File: config.mk
export PLATFORM = asap7
export DESIGN_NAME = dbus_decoder_flat
export DESIGN_NICKNAME = d
export VERILOG_FILES = /design/src/rtl/dbus_decoder_if.sv /design/src/rtl/dbus_decoder.sv /design/src/flat_wrapper.sv
export SDC_FILE = /design/constraint.sdc
export NUM_CORES = 1
export LEC_CHECK = 0
export ABC_AREA = 0
export BUFFER_PORTS_ARGS = -buffer_cell BUFx4_ASAP7_75t_R
export CAP_MARGIN = 0
export CORE_ASPECT_RATIO = 2
export CORE_MARGIN = 1
export CORE_UTILIZATION = 36
export CORNER = BC
export DETAILED_ROUTE_END_ITERATION = 8
export PLACE_DENSITY = 0.86
export SLEW_MARGIN = 0
export SYNTH_ARGS = -nofsm -noshare
export SYNTH_HDL_FRONTEND = slang
export SYNTH_SLANG_ARGS = --single-unit
File: constraint.sdc
# times in ps, capacitances in fF
create_clock -name clk_i -period 200 [get_ports clk_i]
set_input_delay 20 -clock clk_i [delete_from_list [all_inputs] [get_ports clk_i]]
set_output_delay 20 -clock clk_i [all_outputs]
set_load 2 [all_outputs]
File: src/rtl/dbus_decoder_if.sv
// Data bus decoder types and the CPU-side bus interface.
// dbus_decoder_pkg holds the one-hot chip-select layout shared by the decoder and its bus.
package dbus_decoder_pkg;

  typedef struct packed {
    logic vga;
    logic irq;
    logic uart;
    logic switches;
    logic display;
    logic keyboard;
    logic vram;
    logic ram;
    logic bios;
  } chip_select_t;

  typedef enum logic [3:0] {
    DEV_BIOS     = 4'd0,
    DEV_RAM      = 4'd1,
    DEV_VRAM     = 4'd2,
    DEV_KEYBOARD = 4'd3,
    DEV_DISPLAY  = 4'd4,
    DEV_SWITCHES = 4'd5,
    DEV_UART     = 4'd6,
    DEV_IRQ      = 4'd7,
    DEV_VGA      = 4'd8
  } device_t;

  localparam int unsigned NUM_DEVICES = 9;

endpackage

interface dbus_decoder_if;
  import dbus_decoder_pkg::*;

  logic [31:0]      addr_i;
  logic             read_enable_i;
  logic [3:0]       write_enable_i;
  logic [8:0][31:0] dev_read_data_i;
  chip_select_t     chip_select_o;
  logic [31:0]      read_data_o;
  logic             read_valid_o;
  logic             bus_error_o;
  logic [31:0]      fault_addr_o;
  logic [7:0]       error_count_o;

  modport master (
    output addr_i, read_enable_i, write_enable_i, dev_read_data_i,
    input  chip_select_o, read_data_o, read_valid_o, bus_error_o,
           fault_addr_o, error_count_o
  );

  modport slave (
    input  addr_i, read_enable_i, write_enable_i, dev_read_data_i,
    output chip_select_o, read_data_o, read_valid_o, bus_error_o,
           fault_addr_o, error_count_o
  );

endinterface

File: src/rtl/dbus_decoder.sv
// Data bus address decoder: one-hot chip selects, 1-cycle read steering, unmapped-access reporting.
// Define DBUS_FAULT_CAPTURE_EN to keep the faulting address and a saturating error count.
module dbus_decoder
  import dbus_decoder_pkg::*;
(
  input logic      clk_i,
  input logic      reset_ni,
  dbus_decoder_if.slave bus
);

  logic         access;
  logic         mapped;
  device_t      dev_sel;
  logic [8:0]   cs_vec;

  device_t      steer_q;
  logic         read_pending_q;
  logic         read_unmapped_q;
  logic         bus_error_q;
  logic [31:0]  read_hold_q;
  logic [31:0]  read_steered;

  assign access = bus.read_enable_i | (|bus.write_enable_i);

  // Region from the top nibble; the I/O region is subdecoded on addr[7:4] only.
  always_comb begin
    mapped  = 1'b0;
    dev_sel = DEV_BIOS;
    case (bus.addr_i[31:28])
      4'h0: begin mapped = 1'b1; dev_sel = DEV_BIOS; end
      4'h1: begin mapped = 1'b1; dev_sel = DEV_RAM;  end
      4'h2: begin mapped = 1'b1; dev_sel = DEV_VRAM; end
      4'hF: begin
        case (bus.addr_i[7:4])
          4'h0: begin mapped = 1'b1; dev_sel = DEV_KEYBOARD; end
          4'h1: begin mapped = 1'b1; dev_sel = DEV_DISPLAY;  end
          4'h2: begin mapped = 1'b1; dev_sel = DEV_SWITCHES; end
          4'h3: begin mapped = 1'b1; dev_sel = DEV_UART;     end
          4'h4: begin mapped = 1'b1; dev_sel = DEV_IRQ;      end
          4'h5: begin mapped = 1'b1; dev_sel = DEV_VGA;      end
          default: begin mapped = 1'b0; dev_sel = DEV_BIOS; end
        endcase
      end
      default: begin mapped = 1'b0; dev_sel = DEV_BIOS; end
    endcase
  end

  always_comb begin
    cs_vec = '0;
    for (int i = 0; i < NUM_DEVICES; i++) begin
      cs_vec[i] = access & mapped & (dev_sel == 4'(i));
    end
  end

  assign bus.chip_select_o = chip_select_t'(cs_vec);

  always_ff @(posedge clk_i or negedge reset_ni) begin
    if (!reset_ni) begin
      steer_q         <= DEV_BIOS;
      read_pending_q  <= 1'b0;
      read_unmapped_q <= 1'b0;
      bus_error_q     <= 1'b0;
      read_hold_q     <= '0;
    end else begin
      read_pending_q  <= bus.read_enable_i;
      read_unmapped_q <= bus.read_enable_i & ~mapped;
      bus_error_q     <= access & ~mapped;
      if (bus.read_enable_i && mapped) begin
        steer_q <= dev_sel;
      end
      if (read_pending_q) begin
        read_hold_q <= read_steered;
      end
    end
  end

  // Device data arrives the cycle after its select, so the mux is combinational on the registered index.
  always_comb begin
    read_steered = '0;
    if (!read_unmapped_q) begin
      case (steer_q)
        DEV_BIOS:     read_steered = bus.dev_read_data_i[0];
        DEV_RAM:      read_steered = bus.dev_read_data_i[1];
        DEV_VRAM:     read_steered = bus.dev_read_data_i[2];
        DEV_KEYBOARD: read_steered = bus.dev_read_data_i[3];
        DEV_DISPLAY:  read_steered = bus.dev_read_data_i[4];
        DEV_SWITCHES: read_steered = bus.dev_read_data_i[5];
        DEV_UART:     read_steered = bus.dev_read_data_i[6];
        DEV_IRQ:      read_steered = bus.dev_read_data_i[7];
        DEV_VGA:      read_steered = bus.dev_read_data_i[8];
        default:      read_steered = '0;
      endcase
    end
  end

  assign bus.read_data_o  = read_pending_q ? read_steered : read_hold_q;
  assign bus.read_valid_o = read_pending_q;
  assign bus.bus_error_o  = bus_error_q;

`ifdef DBUS_FAULT_CAPTURE_EN
  logic [31:0] fault_addr_q;
  logic [7:0]  error_count_q;

  always_ff @(posedge clk_i or negedge reset_ni) begin
    if (!reset_ni) begin
      fault_addr_q  <= '0;
      error_count_q <= '0;
    end else if (access && !mapped) begin
      fault_addr_q <= bus.addr_i;
      if (error_count_q != 8'hFF) begin
        error_count_q <= error_count_q + 8'd1;
      end
    end
  end

  assign bus.fault_addr_o  = fault_addr_q;
  assign bus.error_count_o = error_count_q;
`else
  logic unused_addr_bits;

  assign unused_addr_bits  = ^{bus.addr_i[27:8], bus.addr_i[3:0]};
  assign bus.fault_addr_o  = '0;
  assign bus.error_count_o = '0;
`endif

endmodule

File: src/flat_wrapper.sv
// flat-port wrapper written by rule: the top's interface ports become plain ports
module dbus_decoder_flat import dbus_decoder_pkg::*;
  (clk_i, reset_ni, bus_addr_i, bus_read_enable_i, bus_write_enable_i, bus_dev_read_data_i, bus_chip_select_o, bus_read_data_o, bus_read_valid_o, bus_bus_error_o, bus_fault_addr_o, bus_error_count_o);
  dbus_decoder_if bus_i ();
  input logic clk_i;
  input logic reset_ni;
  input wire logic [$bits(bus_i.addr_i)-1:0] bus_addr_i;
  input wire logic [$bits(bus_i.read_enable_i)-1:0] bus_read_enable_i;
  input wire logic [$bits(bus_i.write_enable_i)-1:0] bus_write_enable_i;
  input wire logic [$bits(bus_i.dev_read_data_i)-1:0] bus_dev_read_data_i;
  output wire logic [$bits(bus_i.chip_select_o)-1:0] bus_chip_select_o;
  output wire logic [$bits(bus_i.read_data_o)-1:0] bus_read_data_o;
  output wire logic [$bits(bus_i.read_valid_o)-1:0] bus_read_valid_o;
  output wire logic [$bits(bus_i.bus_error_o)-1:0] bus_bus_error_o;
  output wire logic [$bits(bus_i.fault_addr_o)-1:0] bus_fault_addr_o;
  output wire logic [$bits(bus_i.error_count_o)-1:0] bus_error_count_o;
  assign bus_i.addr_i = bus_addr_i;
  assign bus_i.read_enable_i = bus_read_enable_i;
  assign bus_i.write_enable_i = bus_write_enable_i;
  assign bus_i.dev_read_data_i = bus_dev_read_data_i;
  assign bus_chip_select_o = bus_i.chip_select_o;
  assign bus_read_data_o = bus_i.read_data_o;
  assign bus_read_valid_o = bus_i.read_valid_o;
  assign bus_bus_error_o = bus_i.bus_error_o;
  assign bus_fault_addr_o = bus_i.fault_addr_o;
  assign bus_error_count_o = bus_i.error_count_o;
  dbus_decoder u_core (.clk_i(clk_i), .reset_ni(reset_ni), .bus(bus_i));
endmodule
# Word level (Yosys, flattened, before mapping)
# Index checks and enable logic that the tools add are counted.
# op_classes
reduce_logical	8
bitwise	14
eq_ne	24
muxes	7
# op_table
cell	count
32-bit one-hot mux with 9 select lines	1
32-bit two-way mux	2
4-bit by 3-bit == test with 1-bit output, second input constant	10
4-bit by 2-bit == test with 1-bit output, second input constant	7
4-bit one-hot mux with 6 select lines	1
4-bit by 1-bit == test with 1-bit output, second input constant	4
4-bit zero test	4
1-bit bitwise AND	12
4-bit == test, second input constant	3
4-bit one-hot mux with 3 select lines	1
6-bit OR reduction	1
4-bit OR reduction	1
3-bit OR reduction	1
1-bit one-hot mux with 2 select lines	1
1-bit logical AND	1
1-bit two-way mux	1
1-bit NOT	1
1-bit bitwise OR	1
# word_totals
ff_bits	39
out_inout_bits	83
inputBits	327
wordCells	58

# Longest topological paths before layout
# Gate-level depths: netlist of run 1.
# depth
ltp_word	6
ltp_mapped	8
depth_no_buf	5

# Least setup slack after synthesis of run 1
# OpenSTA, ideal clock, no wires.
# synth_timing
path_kind	reg2out
startpoint	reg u_core.steer_q[0]
endpoint	out bus_read_data_o[0]
slack_ps	-15.8
path_stages_with_launch	8
arrival_time_ps	195.8
required_ps	180.0
path_buffers	2
path_cell_list	DFFASRHQNx1 > AND2x4 > BUFx6f > AND3x2 > BUFx6f > AO222x2 > OR4x1 > AO22x2
# synth_via
elab_chain_cells	4
elab_cells_between_ends	12
classes_between	eq/ne (8); mux (3); reduce/logical (1)
# synth_lines
item	line_no	rtl
start: declaration	dbus_decoder.sv:16	device_t steer_q;
start signal: assignment	dbus_decoder.sv:69	steer_q <= dev_sel;
4-bit == test (tied with other cells)	dbus_decoder.sv:81	case (steer_q)
32-bit one-hot mux with 9 select lines (*)	dbus_decoder.sv:81	
32-bit two-way mux (*)	dbus_decoder.sv:80	if (!read_unmapped_q) begin
32-bit two-way mux (*)	dbus_decoder.sv:96	assign bus.read_data_o = read_pending_q ? read_steered : read_hold_q;
end: declaration	flat_wrapper.sv:12	output wire logic [$bits(bus_i.read_data_o)-1:0] bus_read_data_o;
# Mark *: on every way between the ends. The rest lies on a longest branch, timed or not.

# Final worst setup path of run 1
# layout_timing
startpoint	reg u_core.steer_q[2]
endpoint	out bus_read_data_o[10]
# The elaborated chain is that of the path after synthesis.

==> reports/qor.yml, run 1 <==
global_route:
  grt_first_pass_wirelength_um: 3750
  maximum_number_of_pins_on_one_net_before_global_route_repair: 39
  grt_remaining_overflow: 0
  grt_pass1_vias: 7004
  global_route.usage.total_pct: 14.6
floorplan:
  die_x_um: 10.7
  vertical_die_dimension_um: 19.5
  placementRows: 64
  fp.dieArea_um2: 209
  io_pins: 410
  design.core.area_um2: 150
  effective_utilization_at_floorplan_pct: 36.5
critical_path:
  criticalPathCategory: "reg -> out"
  path_cells: "AND2x4, BUFx3, AND3x2, BUFx6f, AO32x1, OR4x1, AO22x2, BUFx4"
  critical_path_peak_fanout: 11
  cp_num_buf_inv: 3
  crit_path_start_kind: "register"
  crit_family: "simple AND/OR/NAND/NOR gates"
  cp.arrival_ps: 257
  worst_ep_required_time_ps: 180
  critical_path.endpoint_type: "output port"
  cp_slowest_cell: "DFFASRHQNx1_ASAP7_75t_R"
  worst_path_largest_cell_delay_ps: 53
route:
  first_iter_violations: 235
  post-route-drc-count: 0
  drt-total-wl_um: 2580
  m2_length_um: 704
  routed_length_on_m4_um: 465
  drt_pre_antenna_iters: 4
  final_ant_viol_nets: 0
  routed-via-count: 7124
  wl_m3_um: 1150
  vias_per_cell: 7.28
  post_drt_wl_per_cell_um: 2.64
logic_synthesis:
  register_area_share_after_synthesis_pct: 27.0
  syn-instance-count: 445
  post_synth_fa_ha_maj_area_fraction_pct: 0
  post_synth_xor_area_fraction_pct: 0.292
  syn_area_um2: 54.8
  synth_comb_area_leader: "compound AO/OA/AOI/OAI gates"
  post_synth.cell_area_avg_um2: 0.123
  synth_warnings: 1
  synth-simple-area-share_pct: 15.6
  yosys.cell_types.count: 31
  synth-compound-area-share_pct: 41.9
  register_bit_total_from_synthesis: 39
timing:
  clock_skew_ps: 2.10
  setup_viol_count_final: 39
  clock.fmax_mhz: 3610
  post-route-worst-setup-slack_ps: -77.2
  worst_pin_slew_ps: 92.5
  layout_min_cycle_time_ps: 277
  finalHoldViolCount: 0
  final_min_period_over_clock_period_pct: 139
  relSlewSlack_pct: 71.1
  maxSlewViolCount: 0
  fin_worst_hold_slack_ps: 6.77
  grt_setup_unrepaired: "yes"
final_layout:
  fillCellCount: 829
  insertedDiodeCount: 0
  finish.cell_count_without_fillers: 978
  areaGrowthSynthToFinish_pct: 79.2
  area_of_the_multi_input_gates_um2: 32.1
  post_route_cells_drive_above_1_share_pct: 58.8
  final_net_count: 1176
  ff_latch_area_um2: 14.8
pwr:
  leakagePower_nw: 62.0
  power_density_mw_per_mm2: 15300
  irDropWorstVdd_mv: 5.83
clocking:
  cts_root_buffer: "BUFx4_ASAP7_75t_R"
  numCtsBuffers: 5
  clk-insertion-delay-late_ps: 42
  cts_buffer_depth: 2
  clk_pin_slew_ps: 18
  cts_tree: "done"
  numClockSinks: 39
  htree_num_levels: 2
place:
  numPlacedInstances: 958
  place_worst_setup_slack_ps: -36.9
  dpl.hpwl_um: 2110
  buffer_ports.inserted: 345
  place_congestion: 0.615
hold_path:
  timing.hold.worst.class: "in -> async"
run_status:
  failed_checks: "setup timing"
  run_status: "finished with violations"
flow_run:
  cap_viol_max_count: 0
-- cell usage after synthesis --
| master | instances | area share, % |
|---|---|---|
| INVx1_ASAP7_75t_R | 43 | 3.4 |
| AO22x1_ASAP7_75t_R | 16 | 3.8 |
| AOI22x1_ASAP7_75t_R | 1 | 0.27 |
| AOI21x1_ASAP7_75t_R | 1 | 0.21 |
| OR5x1_ASAP7_75t_R | 1 | 0.21 |
| AO222x2_ASAP7_75t_R | 20 | 6.4 |
| AND3x2_ASAP7_75t_R | 1 | 0.19 |
| AND5x1_ASAP7_75t_R | 3 | 0.64 |
| BUFx6f_ASAP7_75t_R | 3 | 0.80 |
| BUFx3_ASAP7_75t_R | 2 | 0.32 |
| AO22x2_ASAP7_75t_R | 6 | 1.6 |
| BUFx2_ASAP7_75t_R | 79 | 11 |
| TIELOx1_ASAP7_75t_R | 1 | 0.080 |
| AO21x1_ASAP7_75t_R | 9 | 1.4 |
| INVx2_ASAP7_75t_R | 1 | 0.11 |
| AND2x2_ASAP7_75t_R | 24 | 3.8 |
| AND4x1_ASAP7_75t_R | 2 | 0.37 |
| AO33x2_ASAP7_75t_R | 1 | 0.27 |
| AND3x1_ASAP7_75t_R | 17 | 2.7 |
| OR4x1_ASAP7_75t_R | 20 | 3.7 |
| OA21x2_ASAP7_75t_R | 13 | 2.4 |
| NOR2x1_ASAP7_75t_R | 4 | 0.64 |
| NAND2x1_ASAP7_75t_R | 3 | 0.48 |
| OR3x1_ASAP7_75t_R | 12 | 1.9 |
| XNOR2x2_ASAP7_75t_R | 1 | 0.29 |
| OR2x2_ASAP7_75t_R | 2 | 0.32 |
| TIEHIx1_ASAP7_75t_R | 1 | 0.080 |
| DFFASRHQNx1_ASAP7_75t_R | 39 | 27 |
| AO32x1_ASAP7_75t_R | 106 | 23 |
| AND2x4_ASAP7_75t_R | 2 | 0.53 |
| AO221x1_ASAP7_75t_R | 11 | 2.9 |
-- cell families after synthesis --
kind of cell,Yosys count
simple gates,91
buf+inv,128
flops,39
compound gates,184
other cells,2
xor+xnor,1
-- area by class of cell --
| class | count | area share [%] |
|---|---|---|
| well taps | 128 | 3.80 |
| tie cells | 79 | 3.52 |
| repair buffers | 404 | 42.0 |
| flip-flops and latches | 39 | 15.0 |
| inverters | 44 | 2.00 |
| clock buffers | 8 | 0.950 |
| multi-input cells | 276 | 32.7 |
-- path summary, 6_finish.rpt --
path / from / end / slack [ps] / cells past startpoint
worst min register to register: u_core.read_hold_q[25]$_DFF_PN0_ / u_core.read_hold_q[25]$_DFF_PN0_ / 47 / 2
worst max-delay path: u_core.steer_q[2]$_DFFE_PN0P_ / bus_read_data_o[10] / -77 / 8
worst min-delay path: reset_ni / u_core.read_hold_q[19]$_DFF_PN0_ / 7 / 3
min in group clk_i: bus_read_enable_i / u_core.bus.read_valid_o$_DFF_PN0_ / 12 / 3
max in group asynchronous: reset_ni / u_core.read_hold_q[17]$_DFF_PN0_ / 153 / 4
worst max register to register: u_core.steer_q[3]$_DFFE_PN0P_ / u_core.read_hold_q[3]$_DFF_PN0_ / -12 / 9
-- stage by stage --
stage | TNS [ps] | util (%) | instance area (um2) | total power, mW
after floorplan | -306 | - | 58.6 | 0.861
after global placement | -1030 | 63.8 | 95.9 | 1.27
after detailed placement | -1091 | 63.8 | 95.9 | 1.27
after CTS | -2391 | 65.4 | 98.3 | 1.51
after global routing | -2709 | 65.4 | 98.3 | 1.55
final | -2366 | 65.4 | 98.3 | 1.51
-- state kept, by name (all words and copies together) (netlist names) --
name and cells:
u_core.read_hold_q 32, u_core.steer_q 4, u_core.bus.bus_error_o 1, u_core.bus.read_valid_o 1
u_core.read_unmapped_q 1
-- report_power, final --
group / internal (mW) / leakage [nW] / total, mW / switching, mW
clock network: 0.111 / 0.728 / 0.213 / 0.102
logic: 0.572 / 57.0 / 0.963 / 0.391
registers: 0.311 / 4.29 / 0.332 / 0.0211
total: 0.995 / 62.0 / 1.51 / 0.514
-- worst reg2reg max path, stage delays in order (launching register included) --
cell and delay, ps:
DFFASRHQNx1_ASAP7_75t_R 46, BUFx3_ASAP7_75t_R 20, INVx1_ASAP7_75t_R 11, AND3x2_ASAP7_75t_R 28
BUFx6f_ASAP7_75t_R 18, BUFx6f_ASAP7_75t_R 16, AND2x2_ASAP7_75t_R 17, OR3x1_ASAP7_75t_R 11
AO221x1_ASAP7_75t_R 20, BUFx3_ASAP7_75t_R 14
-- per-layer routing --
| metal | track usage (%) | part of all wire (%) |
|---|---|---|
| M2 | 27.5 | 27 |
| M3 | 27.7 | 45 |
| M4 | 8.30 | 18 |
| M5 | 8.94 | 10 |
| M6 | 0 | 0 |
| M7 | 0 | 0 |
-- what timing repair did --
item,in CTS,in global routing
pin swaps,4,5
setup buffers,7,2
endpoints found under the hold margin,41,0
hold buffers,5,0
resized for setup,14,0
endpoints found under the setup margin,54,55
cloned,2,0
-- layout by cell type, fill, tap and decap left out, types with 4 or more instances in the layout --
| cell type | count |
|---|---|
| AO22x2_ASAP7_75t_R | 20 |
| TIEHIx1_ASAP7_75t_R | 39 |
| AO221x1_ASAP7_75t_R | 11 |
| DFFASRHQNx1_ASAP7_75t_R | 39 |
| BUFx4_ASAP7_75t_R | 350 |
| AO21x1_ASAP7_75t_R | 9 |
| OR3x1_ASAP7_75t_R | 12 |
| AO222x2_ASAP7_75t_R | 20 |
| BUFx3_ASAP7_75t_R | 36 |
| OR4x1_ASAP7_75t_R | 20 |
| AND3x1_ASAP7_75t_R | 15 |
| AND2x2_ASAP7_75t_R | 22 |
| AND2x4_ASAP7_75t_R | 4 |
| INVx1_ASAP7_75t_R | 42 |
| AO32x1_ASAP7_75t_R | 106 |
| BUFx2_ASAP7_75t_R | 6 |
| NOR2x1_ASAP7_75t_R | 4 |
| BUFx6f_ASAP7_75t_R | 16 |
| OA21x2_ASAP7_75t_R | 13 |
| TIELOx1_ASAP7_75t_R | 40 |
(Power assumes the default switching activity.)
==> run 2, diff against run 1 <==
Settings changed: ABC_AREA 0 to 1, CORE_UTILIZATION 36 to 44, PLACE_DENSITY 0.86 to 0.83.
==> reports/qor.yml, run 2 <==
run_status:
  run_status: "finished with violations"
  failed_checks: "setup timing"
logic_synthesis:
  register_bit_total_from_synthesis: 39
  yosys.cell_types.count: 29
  syn_area_um2: 105
  synth-async-reset-ratio_pct: 100
  synth_flop_cell: "DFFASRHQNx1_ASAP7_75t_R"
  synth_top_area_cell: "NOR3x1_ASAP7_75t_R"
  syn-instance-count: 977
  synth_top_area_share_pct: 27.3
  synth.most_common_cell: "INVx1_ASAP7_75t_R"
  yosys-top-cells-area: "NOR3x1_ASAP7_75t_R, DFFASRHQNx1_ASAP7_75t_R, NOR2x1_ASAP7_75t_R"
  post_synth.cell_area_avg_um2: 0.107
  synth.top_cells.by_count: "INVx1_ASAP7_75t_R, NOR3x1_ASAP7_75t_R, NOR2x1_ASAP7_75t_R"
  register_area_share_after_synthesis_pct: 14.1
  synth_warnings: 1
timing:
  final_min_period_over_clock_period_pct: 134
  fin_worst_hold_slack_ps: 2.06
  post-route-worst-setup-slack_ps: -67.5
  grt_setup_unrepaired: "yes"
  relSlewSlack_pct: 66.9
  maxSlewViolCount: 0
  clock.fmax_mhz: 3740
  layout_min_cycle_time_ps: 267
  finalHoldViolCount: 0
  worst_pin_slew_ps: 106
  clock_skew_ps: 2.09
  setup_viol_count_final: 51
route:
  drt-total-wl_um: 3710
  post-route-drc-count: 0
  drt_pre_antenna_iters: 4
  routed-via-count: 9721
  vias_per_cell: 6.07
  post_drt_wl_per_cell_um: 2.32
  first_iter_violations: 74
  final_ant_viol_nets: 0
hold_path:
  timing.hold.worst.class: "in -> async"
final_layout:
  commonest_cells_after_routing_fill_and_taps_aside: "BUFx4_ASAP7_75t_R, INVx1_ASAP7_75t_R, NOR2x1_ASAP7_75t_R, NOR3x1_ASAP7_75t_R, NAND2x1_ASAP7_75t_R"
  largest-register: "u_core.read_hold_q"
  top_regs: "u_core.read_hold_q x32, u_core.steer_q x4"
  areaGrowthSynthToFinish_pct: 59.4
  final_area_um2: 167
  insertedDiodeCount: 0
  final_net_count: 1767
  layout_commonest_cell: "BUFx4_ASAP7_75t_R"
  number_of_flip_flops_in_the_largest_register: 32
  post_route_cells_drive_above_1_share_pct: 41.7
place:
  place_congestion: 0.559
  dpl.hpwl_um: 2960
  buffer_ports.inserted: 345
  post_placement_cell_area_um2: 151
floorplan:
  die_x_um: 12.9
  vertical_die_dimension_um: 23.8
  design.core.area_um2: 234
  placementRows: 80
  fp.dieArea_um2: 308
  effective_utilization_at_floorplan_pct: 44.7
  io_pins: 410
pwr:
  power_density_mw_per_mm2: 15000
  total_power_mw: 2.50
  irDropWorstVdd_mv: 7.08
  leakagePower_nw: 102
clocking:
  numCtsBuffers: 5
  htree_num_levels: 2
  cts_root_buffer: "BUFx8_ASAP7_75t_R"
  clk_pin_slew_ps: 14
  numClockSinks: 39
  cts_buffer_depth: 2
  clk-insertion-delay-late_ps: 38
  cts_tree: "done"
critical_path:
  worst_ep_required_time_ps: 180
  criticalPathCategory: "reg -> out"
  crit_path_start_kind: "register"
  critical_path_peak_fanout: 8
  critical_path.endpoint_type: "output port"
  cp.arrival_ps: 248
global_route:
  global_route.usage.total_pct: 13.6
  grt_first_pass_wirelength_um: 5170
  grt_pass1_vias: 9844
  maximum_number_of_pins_on_one_net_before_global_route_repair: 40
  grt_remaining_overflow: 0
flow_run:
  cap_viol_max_count: 0
-- run 2: cell types whose count changed after synthesis, moves of 48 or more --
cell,delta
INVx1_ASAP7_75t_R,+191
NOR3x1_ASAP7_75t_R,+178
NOR2x1_ASAP7_75t_R,+130
AO32x1_ASAP7_75t_R,-106
NAND2x1_ASAP7_75t_R,+67
NAND3x1_ASAP7_75t_R,+48
-- run 2: path summary, 6_finish.rpt --
kind / depth (start not counted) / slack [ps] / endpoint / from
worst max-delay path: 10 / -67 / bus_read_data_o[3] / u_core.steer_q[3]$_DFFE_PN0P_
worst min-delay path: 2 / 2 / u_core.read_hold_q[15]$_DFF_PN0_ / reset_ni
worst max register to register: 10 / -21 / u_core.read_hold_q[4]$_DFF_PN0_ / u_core.steer_q[1]$_DFFE_PN0P_
worst min register to register: 2 / 48 / u_core.read_hold_q[30]$_DFF_PN0_ / u_core.read_hold_q[30]$_DFF_PN0_
max in group asynchronous: 2 / 168 / u_core.read_hold_q[21]$_DFF_PN0_ / reset_ni
min in group clk_i: 3 / 12 / u_core.read_unmapped_q$_DFF_PN0_ / bus_read_enable_i
-- run 2: kinds of logic (layout without fill, tap and decap cells) --
| group | count (synthesis) | count (layout) | synth area share, % |
|---|---|---|---|
| other cells | 2 | 79 | 0.0835 |
| compound gates | 57 | 57 | 6.50 |
| flops | 39 | 39 | 14.1 |
| buf+inv | 335 | 722 | 17.6 |
| simple gates | 542 | 542 | 61.4 |
| xor+xnor | 2 | 2 | 0.306 |
-- run 2: critical path, stage by stage (launching register included) --
cell	delay [ps]
DFFASRHQNx1_ASAP7_75t_R	43
BUFx3_ASAP7_75t_R	18
NAND2x2_ASAP7_75t_R	11
BUFx3_ASAP7_75t_R	18
INVx4_ASAP7_75t_R	11
BUFx6f_ASAP7_75t_R	20
NAND3x1_ASAP7_75t_R	10
NAND3x1_ASAP7_75t_R	18
NOR3x1_ASAP7_75t_R	15
OAI21x1_ASAP7_75t_R	14
BUFx4_ASAP7_75t_R	22
-- run 2: metrics by stage --
stage               setup slack (ps)  cells  util, %  setup TNS [ps]
floorplan                      0.958   1054        -               0
global placement               -35.1   1557     64.4            -988
detailed placement             -36.8   1557     64.4           -1143
CTS                            -72.6   1579     67.0           -2494
global route                   -75.3   1601     71.2           -2664
finish                         -67.5   1601     71.2           -2179
-- run 2: area by class of cell --
class / instances / area (um2)
sequential: 39 / 14.8
tap: 160 / 4.67
timing repair buffer: 475 / 52.8
fill: 1095 / 67.5
multi-input combinational: 601 / 79.3
clock inverter: 1 / 0.0729
tie: 79 / 3.46
inverter: 239 / 10.6
clock buffer: 7 / 1.28
-- run 2: layer usage --
metal  vias to the layer above  wire, um  GRT usage (%)
M6                           0         0              0
M5                           0       305           6.53
M2                        5022      1000           23.2
M4                         213       418           5.28
M3                         734      1980           31.0
M7                           -         0              0
M1                        3752         -              -
-- run 2: where the power goes --
part	switching, mW	internal (mW)
logic	0.989	0.882
clock network	0.120	0.172
registers	0.0191	0.315
total	1.13	1.37
-- run 2: what timing repair did --
| action | in CTS | in global routing |
|---|---|---|
| setup endpoints to repair | 62 | 64 |
| pin swaps | 55 | 67 |
| setup buffers | 11 | 20 |
| gates cloned | 1 | 7 |
| hold buffers | 3 | 0 |
| hold endpoints to repair | 27 | 0 |
| gates resized for setup | 51 | 91 |
